`src/rtl/irq_prio_ctrl.sv`:
```
// Registered priority interrupt controller: NUM_GRP groups of GRP_W channels, mask, req/ack handshake.
// Define IRQ_EDGE_CAPTURE_EN for sticky rising-edge capture with a saturating lost-edge counter.
module irq_prio_ctrl #(
  parameter int NUM_GRP = 3,
  parameter int GRP_W   = 9,
  parameter int CH_W    = $clog2(GRP_W),
  parameter int ID_W    = $clog2(NUM_GRP*GRP_W),
  parameter int CNT_W   = 8
) (
  input  logic                       clk,
  input  logic                       rst,
  input  logic [NUM_GRP*GRP_W-1:0]   req,
  input  logic                       mask_we,
  input  logic [NUM_GRP*GRP_W-1:0]   mask_wdata,
  output logic [NUM_GRP*GRP_W-1:0]   mask,
  output logic                       irq_valid,
  output logic [NUM_GRP-1:0]         irq_grp,
  output logic [CH_W-1:0]            irq_ch,
  output logic [ID_W-1:0]            irq_id,
  input  logic                       irq_ack,
  output logic                       any_pending,
  output logic [CNT_W-1:0]           drop_cnt
);
  localparam int N = NUM_GRP * GRP_W;

  typedef enum logic [1:0] {IDLE, ARB, GRANT} state_t;

  state_t              state_reg, state_next;
  logic [N-1:0]        req_q_reg;
  logic [N-1:0]        mask_reg;
  logic [N-1:0]        src;
  logic [N-1:0]        elig;
  logic                any_pending_reg;
  logic                irq_valid_reg, irq_valid_next;
  logic [NUM_GRP-1:0]  irq_grp_reg, irq_grp_next;
  logic [CH_W-1:0]     irq_ch_reg, irq_ch_next;
  logic [ID_W-1:0]     irq_id_reg, irq_id_next;
  logic                ack_fire;

  logic [NUM_GRP-1:0]      grp_hit;
  logic [NUM_GRP*CH_W-1:0] grp_ch_flat;
  logic [NUM_GRP-1:0]      win_grp;
  logic [CH_W-1:0]         win_ch;
  logic [ID_W-1:0]         win_id;

  assign elig     = src & ~mask_reg;
  assign ack_fire = (state_reg == GRANT) && irq_ack;

  // Per-group lowest-index channel search, then lowest group wins below.
  for (genvar gi = 0; gi < NUM_GRP; gi++) begin : g_grp
    logic [CH_W-1:0] ch_sel;
    assign grp_hit[gi] = |elig[gi*GRP_W +: GRP_W];
    always_comb begin
      ch_sel = '0;
      for (int c = GRP_W - 1; c >= 0; c--) begin
        if (elig[gi*GRP_W + c]) ch_sel = CH_W'(c);
      end
    end
    assign grp_ch_flat[gi*CH_W +: CH_W] = ch_sel;
  end

  always_comb begin
    win_grp = '0;
    win_ch  = '0;
    win_id  = '0;
    for (int g = NUM_GRP - 1; g >= 0; g--) begin
      if (grp_hit[g]) begin
        win_grp    = '0;
        win_grp[g] = 1'b1;
        win_ch     = grp_ch_flat[g*CH_W +: CH_W];
        win_id     = ID_W'(g * GRP_W) + ID_W'(grp_ch_flat[g*CH_W +: CH_W]);
      end
    end
  end

`ifdef IRQ_EDGE_CAPTURE_EN
  logic [N-1:0]     pend_reg, pend_next, rise, clr;
  logic             drop_evt;
  logic [CNT_W-1:0] drop_cnt_reg;

  assign rise = req & ~req_q_reg;

  always_comb begin
    clr = '0;
    for (int i = 0; i < N; i++) begin
      clr[i] = ack_fire && (irq_id_reg == ID_W'(i));
    end
  end

  // A bit being cleared by ack while a new edge arrives keeps the new edge, so it is not a drop.
  assign pend_next = (pend_reg & ~clr) | rise;
  assign drop_evt  = |(rise & pend_reg & ~clr);
  assign src       = pend_reg;

  always_ff @(posedge clk) begin
    if (rst) begin
      pend_reg     <= '0;
      drop_cnt_reg <= '0;
    end else begin
      pend_reg <= pend_next;
      if (drop_evt && (drop_cnt_reg != {CNT_W{1'b1}})) begin
        drop_cnt_reg <= drop_cnt_reg + 1'b1;
      end
    end
  end

  assign drop_cnt = drop_cnt_reg;
`else
  assign src      = req_q_reg;
  assign drop_cnt = '0;
`endif

  always_comb begin
    state_next     = state_reg;
    irq_valid_next = irq_valid_reg;
    irq_grp_next   = irq_grp_reg;
    irq_ch_next    = irq_ch_reg;
    irq_id_next    = irq_id_reg;
    case (state_reg)
      IDLE: begin
        if (|elig) state_next = ARB;
      end
      ARB: begin
        if (|elig) begin
          irq_valid_next = 1'b1;
          irq_grp_next   = win_grp;
          irq_ch_next    = win_ch;
          irq_id_next    = win_id;
          state_next     = GRANT;
        end else begin
          state_next = IDLE;
        end
      end
      GRANT: begin
        if (irq_ack) begin
          irq_valid_next = 1'b0;
          irq_grp_next   = '0;
          irq_ch_next    = '0;
          irq_id_next    = '0;
          state_next     = IDLE;
        end
      end
      default: state_next = IDLE;
    endcase
  end

  always_ff @(posedge clk) begin
    if (rst) begin
      state_reg       <= IDLE;
      req_q_reg       <= '0;
      mask_reg        <= {N{1'b1}};
      any_pending_reg <= 1'b0;
      irq_valid_reg   <= 1'b0;
      irq_grp_reg     <= '0;
      irq_ch_reg      <= '0;
      irq_id_reg      <= '0;
    end else begin
      state_reg       <= state_next;
      req_q_reg       <= req;
      any_pending_reg <= |elig;
      irq_valid_reg   <= irq_valid_next;
      irq_grp_reg     <= irq_grp_next;
      irq_ch_reg      <= irq_ch_next;
      irq_id_reg      <= irq_id_next;
      if (mask_we) mask_reg <= mask_wdata;
    end
  end

  assign mask        = mask_reg;
  assign irq_valid   = irq_valid_reg;
  assign irq_grp     = irq_grp_reg;
  assign irq_ch      = irq_ch_reg;
  assign irq_id      = irq_id_reg;
  assign any_pending = any_pending_reg;

endmodule

```
`config.mk`:
```
export PLATFORM = ihp-sg13g2
export DESIGN_NAME = irq_prio_ctrl
export DESIGN_NICKNAME = d
export VERILOG_FILES = /design/src/rtl/irq_prio_ctrl.sv
export SDC_FILE = /design/constraint.sdc
export NUM_CORES = 1
export LEC_CHECK = 0
export BUFFER_PORTS_ARGS = -buffer_cell sg13g2_buf_2
export CORE_MARGIN = 20
export CORE_UTILIZATION = 35
export CTS_CLUSTER_DIAMETER = 200
export CTS_CLUSTER_SIZE = 5
export DETAILED_ROUTE_END_ITERATION = 6
export PLACE_DENSITY = 0.6
export SYNTH_ARGS = -nofsm -noshare
export SYNTH_HDL_FRONTEND = slang
export SYNTH_SLANG_ARGS = --single-unit
```
`constraint.sdc`:
```
create_clock -name clk -period 1.8 [get_ports clk]
set_clock_uncertainty 0.2 [all_clocks]
set_input_delay 0.27 -clock clk [delete_from_list [all_inputs] [get_ports clk]]
set_output_delay 0.27 -clock clk [all_outputs]
set_load 0.02 [all_outputs]
```
`ihp-sg13g2_excerpts/config.mk`:
```
# From ihp-sg13g2/config.mk (excerpt)
# A value set with ?= is a default, which the design's own settings replace.
export DONT_USE_CELLS += \
sg13g2_lgcp_1 \
sg13g2_sighold \
sg13g2_slgcp_1 \
sg13g2_dfrbp_2
export CORE_MARGIN ?= 17.5
export PLACE_DENSITY ?= 0.65
export MIN_ROUTING_LAYER    ?= Metal2
export MAX_ROUTING_LAYER    ?= Metal5
```
`ihp-sg13g2_excerpts/tech.lef`:
```
# From ihp-sg13g2/lef/sg13g2_tech.lef (excerpt)
LAYER Metal1
  TYPE ROUTING ;
  DIRECTION HORIZONTAL ;
  PITCH 0.42 ;
  WIDTH 0.16 ;
END Metal1
LAYER Metal2
  TYPE ROUTING ;
  DIRECTION VERTICAL ;
  PITCH 0.48 ;
  WIDTH 0.20 ;
END Metal2
LAYER Metal3
  TYPE ROUTING ;
  DIRECTION HORIZONTAL ;
  PITCH 0.42 ;
  WIDTH 0.20 ;
END Metal3
LAYER Metal4
  TYPE ROUTING ;
  DIRECTION VERTICAL ;
  PITCH 0.48 ;
  WIDTH 0.20 ;
END Metal4
LAYER Metal5
  TYPE ROUTING ;
  DIRECTION HORIZONTAL ;
  PITCH 0.42 ;
  WIDTH 0.20 ;
END Metal5
# From ihp-sg13g2/lef/sg13g2_stdcell.lef (excerpt)
SITE CoreSite
  CLASS CORE ;
  SIZE 0.48 BY 3.78 ;
END CoreSite
```
`ihp-sg13g2_excerpts/setRC.tcl`:
```
# From ihp-sg13g2/setRC.tcl (excerpt)
# Resistance in kohm and capacitance in pF, per um of wire. Final timing uses extracted values instead.
set_layer_rc -layer Metal2 -resistance 2.53519E-03 -capacitance 1.69121E-04
set_layer_rc -layer Metal3 -resistance 1.54329E-03 -capacitance 1.82832E-04
set_layer_rc -layer Metal4 -resistance 6.31424E-04 -capacitance 1.66454E-04
set_layer_rc -layer Metal5 -resistance 6.84051E-04 -capacitance 8.57431E-05
set_wire_rc -signal -resistance 2.07259E-03 -capacitance 1.73072E-04
set_wire_rc -clock -resistance 2.48603E-03 -capacitance 1.44812E-04
```
`ihp-sg13g2_excerpts/cells.lib`:
```
/* Excerpt of the cell library that the flow read, with its values unchanged. It holds, for a
   selection of cell families, the type with the most total area after synthesis (run 1). Some cells
   of the worst setup path after layout (run 1) are included. Delay tables are given for some arcs
   of that path. Other cells, attributes and tables are omitted. */
/* ihp-sg13g2/lib/sg13g2_stdcell_typ_1p20V_25C.lib */
library (sg13g2_stdcell_typ_1p20V_25C) {
  delay_model : table_lookup;
  capacitive_load_unit (1,pf);
  leakage_power_unit : "1pW";
  time_unit : "1ns";
  voltage_unit : "1V";
  input_threshold_pct_fall : 50;
  input_threshold_pct_rise : 50;
  nom_temperature : 25;
  nom_voltage : 1.2;
  output_threshold_pct_fall : 50;
  output_threshold_pct_rise : 50;
  slew_lower_threshold_pct_fall : 20;
  slew_lower_threshold_pct_rise : 20;
  slew_upper_threshold_pct_fall : 80;
  slew_upper_threshold_pct_rise : 80;
  operating_conditions (sg13g2_stdcell_typ_1p20V_25C) {
    process : 1;
    temperature : 25;
    voltage : 1.2;
  }
  lu_table_template (TIMING_DELAY_7x7ds1) {
    variable_1 : input_net_transition;
    variable_2 : total_output_net_capacitance;
  }
  cell (sg13g2_buf_2) {
    area : 9.072;
    pin (X) {
      direction : "output";
      function : "A";
      timing () {
        related_pin : "A";
        timing_sense : positive_unate;
        timing_type : combinational;
        cell_rise (TIMING_DELAY_7x7ds1) {
          index_1 ("0.0186, 0.0966, 0.174, 0.3294, 0.6408, 1.263, 2.5074");
          index_2 ("0.001, 0.0468, 0.078, 0.1296, 0.216, 0.36, 0.6");
          values ( \
            "0.0560683, 0.126202, 0.169967, 0.241918, 0.362315, 0.562233, 0.895548", \
            "0.0935084, 0.164723, 0.20844, 0.280341, 0.400506, 0.601202, 0.934418", \
            "0.117733, 0.190429, 0.234213, 0.306203, 0.42641, 0.626761, 0.960431", \
            "0.152792, 0.229717, 0.272788, 0.344359, 0.46425, 0.664215, 0.997503", \
            "0.200937, 0.287749, 0.330368, 0.401223, 0.520785, 0.719891, 1.05289", \
            "0.26609, 0.368462, 0.411913, 0.48229, 0.601108, 0.800279, 1.13212", \
            "0.354724, 0.48041, 0.528316, 0.600564, 0.719995, 0.917843, 1.24889" \
          );
        }
      }
    }
    pin (A) {
      direction : "input";
      capacitance : 0.00261926;
    }
  }
  cell (sg13g2_dfrbpq_1) {
    area : 48.9888;
    cell_leakage_power : 510.516;
    pin (Q) {
      direction : "output";
      function : "IQ";
    }
    pin (CLK) {
      direction : "input";
      capacitance : 0.00276968;
    }
    pin (D) {
      direction : "input";
      capacitance : 0.00141962;
    }
    pin (RESET_B) {
      direction : "input";
      capacitance : 0.00508666;
    }
    ff (IQ,IQN) {
      clear : "RESET_B'";
      clocked_on : "CLK";
      next_state : "D";
    }
  }
  cell (sg13g2_mux2_1) {
    area : 18.144;
    cell_leakage_power : 246.339;
    pin (X) {
      direction : "output";
      function : "(!S*A0)+(S*A1)";
    }
    pin (A0) {
      direction : "input";
      capacitance : 0.00278055;
    }
    pin (A1) {
      direction : "input";
      capacitance : 0.00288461;
    }
    pin (S) {
      direction : "input";
      capacitance : 0.00505031;
    }
  }
  cell (sg13g2_nor2_1) {
    area : 7.2576;
    pin (Y) {
      direction : "output";
      function : "!(A+B)";
      timing () {
        related_pin : "B";
        timing_sense : negative_unate;
        timing_type : combinational;
        cell_rise (TIMING_DELAY_7x7ds1) {
          index_1 ("0.0186, 0.0966, 0.174, 0.3294, 0.6408, 1.263, 2.5074");
          index_2 ("0.001, 0.0234, 0.039, 0.0648, 0.108, 0.18, 0.3");
          values ( \
            "0.0354437, 0.167884, 0.257977, 0.406183, 0.654438, 1.06774, 1.75696", \
            "0.0583183, 0.203188, 0.293381, 0.442158, 0.690831, 1.10461, 1.79402", \
            "0.0706742, 0.236449, 0.327929, 0.476635, 0.725244, 1.14, 1.82824", \
            "0.0875366, 0.294866, 0.395804, 0.54924, 0.798443, 1.21217, 1.90141", \
            "0.110238, 0.382659, 0.507416, 0.682432, 0.944948, 1.36212, 2.05097", \
            "0.139966, 0.503209, 0.664244, 0.885028, 1.19355, 1.64636, 2.34522", \
            "0.178398, 0.659607, 0.878351, 1.16965, 1.5666, 2.11326, 2.89652" \
          );
        }
      }
    }
    pin (A) {
      direction : "input";
      capacitance : 0.00304068;
    }
    pin (B) {
      direction : "input";
      capacitance : 0.00291906;
    }
  }
  cell (sg13g2_nor2b_1) {
    area : 9.072;
    cell_leakage_power : 130.258;
    pin (Y) {
      direction : "output";
      function : "!(A+!B_N)";
    }
    pin (A) {
      direction : "input";
      capacitance : 0.00292348;
    }
    pin (B_N) {
      direction : "input";
      capacitance : 0.00226593;
    }
  }
}
```
-- Use of the excerpt's cells after synthesis (run 1)
- instances and area (library cell ; count ; area (µm²)):
    dfrbpq_1 ; 70 ; 3429.2
    mux2_1 ; 26 ; 471.7
    nor2b_1 ; 48 ; 435.5
    nor2_1 ; 19 ; 137.9
    types not in the excerpt (26) ; 178 ; 1772.5
    total ; 341 ; 6246.8

-- Slew, load and delay along the final worst setup path (run 1)
With extracted wires. A load is pins plus wire; the timer also models wire resistance, so a delay can differ from the table's value at that load.
- kind: register to register
- clock arrival at the launching flip-flop: 0.3280 ns
- arc by arc (library cell ; pins ; transitions ; input wire delay (ns) ; slew at the input (ns) ; fanout ; load capacitance (pF) ; cell delay (ns) ; arrival at the output (ns)):
    dfrbpq_1 ; CLK -> Q ; rise -> rise ; 0.0000 ; 0.0323 ; 3 ; 0.0120 ; 0.1949 ; 0.5228
    nand2b_1 ; A_N -> Y ; rise -> rise ; 0.0002 ; 0.0576 ; 5 ; 0.0265 ; 0.1428 ; 0.6658
    and4_1 ; D -> X ; rise -> rise ; 0.0005 ; 0.1175 ; 2 ; 0.0114 ; 0.2120 ; 0.8783
    nand4_1 ; C -> Y ; rise -> fall ; 0.0002 ; 0.0695 ; 2 ; 0.0092 ; 0.1618 ; 1.0403
    o21ai_1 ; A1 -> Y ; fall -> rise ; 0.0001 ; 0.1564 ; 2 ; 0.0083 ; 0.1643 ; 1.2047
    and2_2 ; B -> X ; rise -> rise ; 0.0001 ; 0.1304 ; 4 ; 0.0202 ; 0.1639 ; 1.3687
    buf_2 ; A -> X ; rise -> rise ; 0.0000 ; 0.0586 ; 8 ; 0.0410 ; 0.1365 ; 1.5052
    a22oi_1 ; A2 -> Y ; rise -> fall ; 0.0010 ; 0.0927 ; 1 ; 0.0039 ; 0.0903 ; 1.5965
    nor2_1 ; B -> Y ; fall -> rise ; 0.0000 ; 0.0565 ; 1 ; 0.0044 ; 0.0675 ; 1.6640
- arrival time: 1.6640 ns
- required time: 1.8039 ns
- path slack: 0.1398 ns

==> results.cfg, run 1 <==
[outcome]
status = finished, violations left
violations = max-fanout violations

[sta]
hold_slack_ns = 0.0880
fin_tns_setup_ns = 0
maxSlewViolCount = 0
min_period_ns = 1.66
finalSetupViolCount = 0
worst_pin_slew_ns = 0.240
final.setup.worst_slack_ns = 0.140
max_freq_mhz = 602
hold_viol = 0
drv_fanout = 1
slew-limit-headroom_pct = 90.4
period_share_pct = 92.2

[floorplan]
fp.dieW_um = 174
taps = 0
fp.dieH_um = 174
rows = 34
core_um2 = 17100
die_area_um2 = 30100
initial_core_util_pct = 36.4
io_pins = 107

[power]
combPwrFrac_pct = 14.3
leakage_nw = 574
power_density_nw_per_um2 = 430
clkPwrFrac_pct = 28.8
peakVddDrop_uv = 7260
internal_power_mw = 3.15
p_switching_uw = 735
power_frac_seq_pct = 57.0
p_total_mw = 3.89
p_sw_share_pct = 18.9

[cts]
cts-root-buf = buf_4
cts.sinks = 70
cts_tree = done
clk_latency_ns = 0.33
path_clk_slew_ns = 0.03
cts_buffer_depth = 2
htree_levels = 4
cts_buffers = 17

[layout]
drive_above_1_share_pct = 21.9
regArea_um2 = 3430
final_util_pct = 52.7
fillers = 956
area_growth_syn_to_layout_pct = 44.7
multi_input_area_um2 = 2530
antenna_cells = 0
layout.nets = 653

[detailed_routing]
drtIter0Drc = 168
antenna_left = 0
vias_per_cell = 5.03
routed_wl_um = 14100
route.detailed.drc = 0
drt_pre_antenna_iters = 4
vias = 3031
wl_per_cell_um = 23.3

[setup_path]
critPathRequiredTime_ns = 1.80
rrSetupSlack_ns = 0.14
cp_max_fo = 8
critPathCaptureType = register
crit_type = register to register
r2r_cells = 8
critPathLaunchType = register
arrival_ns = 1.66

[place]
port_buffers = 98
post-place-ws_ns = 0.117
post-dp-hpwl_um = 10900
place.gp.congestion = 0.540

[logic_synthesis]
yosysUniqueCellTypes = 30
synth_flop_cell = dfrbpq_1
syn_area_um2 = 6250
ys_seq_elements = 70
synthCells = 341
ys_warn_count = 1
ys_seq_area_share_pct = 54.9
synth.avg_cell_area_um2 = 18.3

[grt]
grt-ovfl-total = 0
grt_pass1_wl_um = 21500
grt_use_total_pct = 6.42
grt_pass1_vias = 3174
antenna_found_initial = 0
grt_max_degree = 17

[min_path]
holdPathStages = 3
hold_path_class = primary input to register

[run]
cap_violations = 0
-- per-layer routing --
layer   GRT usage (%)  wire length, µm
Metal5              0                3
Metal4              0              280
Metal3           9.55             5840
Metal2           17.0             7940
-- kinds of logic (layout without fill, tap and decap cells) --
| group | after synthesis | after routing | synth area share [%] |
|---|---|---|---|
| AOI/OAI and AO/OA | 42 | 42 | 7.03 |
| DFF | 70 | 70 | 54.9 |
| buffers and inverters | 28 | 214 | 4.44 |
| and+or+nand+nor | 173 | 173 | 25.9 |
| other | 2 | 78 | 0.232 |
| muxes | 26 | 26 | 7.55 |
-- layout by cell type (no fill, tap or decap), types with 2 or more instances in the layout --
master           n
or2_1           29
dfrbpq_1        70
nor2b_1         48
a21oi_1         14
mux2_1          26
and2_1           5
a221oi_1         5
nand4_1          6
and4_2           2
buf_2          100
nor2b_2          3
and4_1           2
nand2_2          2
buf_8           17
nand3_1          7
nor3_1           7
dlygate4sd3_1   58
nor2_1          19
buf_1           21
o21ai_1         13
a22oi_1          4
nor4_2           4
inv_1           17
nand2b_1        18
a21o_1           5
tiehi           70
nor4_1           3
tielo            8
nand2_1         16
-- timing repair --
item / 4_1_cts / 5_1_grt
endpoints found under the hold margin: 55 / 0
setup endpoints to repair: 0 / 7
hold buffers: 58 / 0
gates resized for setup: 0 / 2
setup buffers: 0 / 2
-- cells in the mapped netlist (7+ instances only) --
library cell   n  area share, %
dfrbpq_1      70             55
nor2b_1       48            7.0
or2_1         29            4.2
mux2_1        26            7.6
nor2_1        19            2.2
nand2b_1      18            2.6
buf_1         17            2.0
nand2_1       17            2.0
a21oi_1       14            2.0
o21ai_1       13            1.9
inv_1          7           0.61
nand3_1        7            1.0
nor3_1         7            1.0
-- final timing paths --
path,startpoint,endpoint
worst min-delay path,mask_we,mask[7]$_SDFFE_PP1P_
worst max-delay path,mask[22]$_SDFFE_PP1P_,irq_id[3]$_SDFFE_PP0P_
worst min register to register,irq_id[4]$_SDFFE_PP0P_,irq_id[4]$_SDFFE_PP0P_
worst max register to register,mask[22]$_SDFFE_PP1P_,irq_id[3]$_SDFFE_PP0P_
-- through the flow --
stage | cells | area [µm²]
3_3_place_gp | 516 | 7610
2_1_floorplan | 417 | 6800
3_5_place_dp | 516 | 7610
4_1_cts | 601 | 9000
5_1_grt | 603 | 9040
6_report | 603 | 9040
-- area by class of cell --
class / instances / share of cell area [%]
inverter: 7 / 0.421
timing repair buffer: 180 / 22.5
tie: 78 / 6.26
clock buffer: 17 / 4.33
multi-input combinational: 241 / 28.0
sequential: 70 / 37.9
clock inverter: 10 / 0.602
-- power by group through the flow --
stage,sequential (mW),clock (mW),combinational [mW]
floorplan,2.27,0,0.290
finish,2.22,1.12,0.555
CTS,2.22,1.16,0.539
detailed placement,2.24,0,0.460
global placement,2.23,0,0.457
global route,2.22,1.22,0.604
-- worst max-delay path: stages (launching register included) --
cell and delay, ns:
dfrbpq_1 0.19, nand2b_1 0.14, and4_1 0.21, nand4_1 0.16, o21ai_1 0.16, and2_2 0.16, buf_2 0.14, a22oi_1 0.09
nor2_1 0.07
Note: power is estimated with default switching activity, not from simulation.
==> run 2, diff against run 1 <==
--- a/config.mk
+++ b/config.mk
@@ -6,12 +6,12 @@
 export NUM_CORES = 1
 export LEC_CHECK = 0
 export BUFFER_PORTS_ARGS = -buffer_cell sg13g2_buf_2
+export CAP_MARGIN = 25
 export CORE_MARGIN = 20
 export CORE_UTILIZATION = 35
 export CTS_CLUSTER_DIAMETER = 200
-export CTS_CLUSTER_SIZE = 5
 export DETAILED_ROUTE_END_ITERATION = 6
-export PLACE_DENSITY = 0.6
+export PLACE_DENSITY = 0.59
 export SYNTH_ARGS = -nofsm -noshare
 export SYNTH_HDL_FRONTEND = slang
 export SYNTH_SLANG_ARGS = --single-unit
==> run 2 against run 1 <==
Net effect:
- the run still ends with max-fanout violations unresolved
- via count shrank 1.5%
- register-to-register slack worse by 0.02 ns
- setup slack worse by 0.023 ns
- total power is 0.35% lower
- combinational power fell by 1%
- sequential share of layout area increased by 0.084 points
- core utilization down 0.12 points
- final area decreased by 0.22%
- final cell count is 0.33% higher
- worst hold slack worse by 0.036 ns
- critical path type unchanged
- largest power group unchanged
==> results.cfg, run 2 (synthesis results as in run 1) <==
[detailed_routing]
route.detailed.drc = 0
vias_per_cell = 4.94
wl_per_cell_um = 23.0
routed_wl_um = 13900
drtIter0Drc = 102
vias = 2986
drt_pre_antenna_iters = 4
antenna_left = 0

[grt]
grt-ovfl-total = 0
grt_pass1_vias = 3203
antenna_found_initial = 0
grt_max_degree = 17
grt_pass1_wl_um = 21400
grt_use_total_pct = 6.33

[sta]
hold_viol = 0
max_freq_mhz = 594
drv_fanout = 1
slew-limit-headroom_pct = 90.0
min_period_ns = 1.68
worst_pin_slew_ns = 0.250
rsz0062_at_grt = no
maxSlewViolCount = 0
fin_tns_setup_ns = 0
finalSetupViolCount = 0
period_share_pct = 93.5

[layout]
mostFrequentLayoutCells = buf_2, dfrbpq_1, tiehi, dlygate4sd3_1, nor2b_1
regArea_um2 = 3430
antenna_cells = 0
mostFrequentLayoutCell = buf_2
drive_above_1_share_pct = 21.7
layout.nets = 655
area_growth_syn_to_layout_pct = 44.4
multi_input_area_um2 = 2530
fillers = 961

[cts]
htree_levels = 4
cts-root-buf = buf_4
cts_tree = done
cts_buffers = 17
clk_latency_ns = 0.33
cts.sinks = 70
path_clk_slew_ns = 0.03
cts_buffer_depth = 2

[outcome]
violations = max-fanout violations
status = finished, violations left

[floorplan]
io_pins = 107
rows = 34
fp.dieH_um = 174
initial_core_util_pct = 36.4
fp.dieW_um = 174
core_um2 = 17100
taps = 0
die_area_um2 = 30100

[power]
peakVddDrop_uv = 5870
power_density_nw_per_um2 = 430
leakage_nw = 571
p_total_mw = 3.88

[setup_path]
cp_max_fo = 6
crit_type = register to register
critPathCaptureType = register
critPathLaunchType = register
critPathRequiredTime_ns = 1.79
arrival_ns = 1.67

[run]
cap_violations = 0

[min_path]
hold_path_class = primary input to register

[place]
port_buffers = 98
place.gp.congestion = 0.542
post-dp-hpwl_um = 10800
==> run 2: critical path: stages (launching register included) <==
cell and delay (ns):
dfrbpq_1 0.19, nand2b_1 0.14, and4_1 0.22, nand4_1 0.17, o21ai_1 0.17, and2_2 0.15
buf_2 0.10, nor2_1 0.06, a221oi_1 0.13
==> run 2: repair_timing <==
item                                    4_1_cts  5_1_grt
hold buffers                                 55        1
endpoints found under the setup margin        0        8
resized for setup                             0        2
setup buffers                                 0        5
hold endpoints to repair                     54        1
==> run 2: cell type report <==
| class | instances | area share (%) |
|---|---|---|
| Inverter | 7 | 0.422 |
| Multi-Input combinational cell | 241 | 28.1 |
| Sequential cell | 70 | 38.0 |
| Clock buffer | 17 | 4.34 |
| Clock inverter | 10 | 0.603 |
| Tie cell | 78 | 6.28 |
| Timing Repair Buffer | 182 | 22.3 |
==> run 2: layer usage <==
layer	global-route usage, %	share of wire [%]	routed length (µm)
Metal4	0	2.0	274
Metal5	0	0	0
Metal2	16.6	56	7740
Metal3	9.56	42	5880
==> run 2: power breakdown <==
part           switching (mW)  internal, mW
logic                   0.259         0.287
clock network           0.428         0.685
registers              0.0400          2.18
==> run 2: worst paths after layout <==
check | cells after the start | slack [ns] | endpoint | startpoint
hold / removal | 3 | 0.05 | mask[14]$_SDFFE_PP1P_ | mask_we
setup / recovery | 8 | 0.12 | irq_ch[0]$_SDFFE_PP0P_ | mask[22]$_SDFFE_PP1P_
setup reg to reg | 8 | 0.12 | irq_ch[0]$_SDFFE_PP0P_ | mask[22]$_SDFFE_PP1P_
hold reg to reg | 2 | 0.10 | irq_id[4]$_SDFFE_PP0P_ | irq_id[4]$_SDFFE_PP0P_
==> run 2: metrics by stage <==
step	hold WS, ns	setup slack [ns]	cell area [µm²]	cells	utilization [%]
final	0.0524	0.116	9020	605	52.6
after global routing	0.0511	0.0174	9020	605	52.6
after CTS	0.0139	0.0603	8960	599	52.3
after detailed placement	0.0899	0.0978	7620	517	44.4
after global placement	0.0891	0.153	7620	517	44.4
after floorplan	0.0620	0.227	6800	417	-
==> run 3, diff against run 2 <==
--- a/config.mk
+++ b/config.mk
@@ -10,8 +10,10 @@
 export CORE_MARGIN = 20
 export CORE_UTILIZATION = 35
 export CTS_CLUSTER_DIAMETER = 200
+export CTS_CLUSTER_SIZE = 6
 export DETAILED_ROUTE_END_ITERATION = 6
 export PLACE_DENSITY = 0.59
+export SETUP_SLACK_MARGIN = 0.15
 export SYNTH_ARGS = -nofsm -noshare
 export SYNTH_HDL_FRONTEND = slang
 export SYNTH_SLANG_ARGS = --single-unit
==> run 3 against run 2 <==
Net effect:
- the run still ends with max-fanout violations unresolved
- sequential share of layout area fell by 0.57 points
- non-clock buffer count increased by 11
- maximum frequency increased by 6.5%
- clock-buffer cell count stayed put
- core utilization grew 1.0 points
- worst hold slack got worse by 0.0019 ns
- register-to-register slack better by 0.10 ns
- final area up 2.0%
- flip-flop and latch count unchanged
- first-iteration DRC count increased by 23%
==> results.cfg, run 3 (synthesis results as in run 1) <==
[floorplan]
die_area_um2 = 30100
io_pins = 107
initial_core_util_pct = 36.4
core_um2 = 17100
rows = 34
fp.dieW_um = 174
fp.dieH_um = 174
taps = 0

[detailed_routing]
drt_pre_antenna_iters = 4
route.detailed.drc = 0
vias_per_cell = 4.94
vias = 3043
antenna_left = 0
wl_per_cell_um = 22.8
routed_wl_um = 14100
drtIter0Drc = 125

[setup_path]
critPathLaunch = mask[8]$_SDFFE_PP1P_
critical_path.cell_chain = nand2b_2 > and4_2 > nand4_1 > o21ai_1 > and2_2 > buf_8 > nor2_1 > a221oi_1
reg2reg_from = mask[8]$_SDFFE_PP1P_
arrival_ns = 1.57
critPathRequiredTime_ns = 1.79
max_stage_delay_ns = 0.21
critPathCaptureType = register
cp_max_fo = 6
crit_family = simple AND/OR/NAND/NOR gates
crit_path_top_delay_cell = dfrbpq_1
critPathLaunchType = register
critPathBufInv = 1
crit_type = register to register

[place]
port_buffers = 98
post-place-cells = 517
place.gp.congestion = 0.542
post-dp-hpwl_um = 10800

[power]
power_density_nw_per_um2 = 425
internal_power_mw = 3.17
p_sw_share_pct = 18.8
leakage_nw = 558
p_total_mw = 3.91
power_frac_seq_pct = 56.9
peakVddDrop_uv = 5940
clkPwrFrac_pct = 28.5
p_switching_uw = 736
combPwrFrac_pct = 14.6

[sta]
period_share_pct = 87.8
hold_viol = 0
finalSetupViolCount = 0
maxSlewViolCount = 0
slew-limit-headroom_pct = 90.2
rsz0062_at_grt = yes
max_freq_mhz = 633
worst_pin_slew_ns = 0.245
fin_tns_setup_ns = 0
min_period_ns = 1.58
drv_fanout = 1

[grt]
antenna_found_initial = 0
grt_pass1_vias = 3206
grt_max_degree = 17
grt_use_total_pct = 6.34
grt_pass1_wl_um = 21400
grt-ovfl-total = 0

[outcome]
violations = max-fanout violations
status = finished, violations left

[min_path]
hold_path_class = primary input to register
min_from = mask_we

[layout]
drive_above_1_share_pct = 24.8
area_growth_syn_to_layout_pct = 47.2
layout.nets = 666
mostFrequentLayoutCell = buf_2
mostFrequentLayoutCells = buf_2, tiehi, dfrbpq_1, dlygate4sd3_1, nor2b_1
antenna_cells = 0
stdcell_count = 616

[cts]
path_clk_slew_ns = 0.03
cts_buffers = 17
cts-root-buf = buf_4
cts_buffer_depth = 2
cts.sinks = 70
cts_tree = done
htree_levels = 4
clk_latency_ns = 0.33

[run]
cap_violations = 0
run 3: per-layer routing:
layer | wire [µm] | global-route usage [%]
Metal2 | 7800 | 16.6
Metal3 | 5840 | 9.56
Metal4 | 430 | 0
Metal5 | 0 | 0
run 3: worst register-to-register path, delay by kind of cell (launching register included):
kind | cells | stage delay [ns]
and+or+nand+nor | 5 | 0.67
AOI/OAI and AO/OA | 2 | 0.29
DFF | 1 | 0.21
buffers and inverters | 1 | 0.08
run 3: cell type report:
type	count	area, µm²
clock buffers	17	392
repair buffers	193	2110
multi-input cells	241	2590
flip-flops and latches	70	3440
clock inverters	10	54.4
inverters	7	38.1
tie cells	78	566
fillers	971	7950
run 3: per-stage QoR:
stage / instance area, µm² / hold WS, ns / utilization [%] / worst slack [ns]
floorplan: 6800 / 0.0620 / - / 0.227
global placement: 7620 / 0.0891 / 44.4 / 0.153
detailed placement: 7620 / 0.0899 / 44.4 / 0.0978
CTS: 9000 / 0.0139 / 52.5 / 0.142
global route: 9200 / 0.0511 / 53.6 / 0.121
finish: 9200 / 0.0505 / 53.6 / 0.220
run 3: final timing paths:
path | to | slack (ns) | cells after the start
max | irq_id[0]$_SDFFE_PP0P_ | 0.22 | 8
min | mask[14]$_SDFFE_PP1P_ | 0.05 | 3
max reg2reg | irq_id[0]$_SDFFE_PP0P_ | 0.22 | 8
min reg2reg | irq_id[4]$_SDFFE_PP0P_ | 0.10 | 2
run 3: power by group through the flow:
stage,Clock [mW],Sequential [mW],Combinational (mW)
2_1_floorplan,0,2.27,0.290
3_3_place_gp,0,2.23,0.459
3_5_place_dp,0,2.24,0.459
4_1_cts,1.15,2.22,0.548
5_1_grt,1.21,2.23,0.621
6_report,1.12,2.22,0.571
run 3: timing repair:
action                     4_1_cts  5_1_grt
pin swaps                        2       11
hold buffers                    55        1
setup buffers                    2       14
setup endpoints to repair        8       12
resized for setup                2       23
hold endpoints to repair        54        1
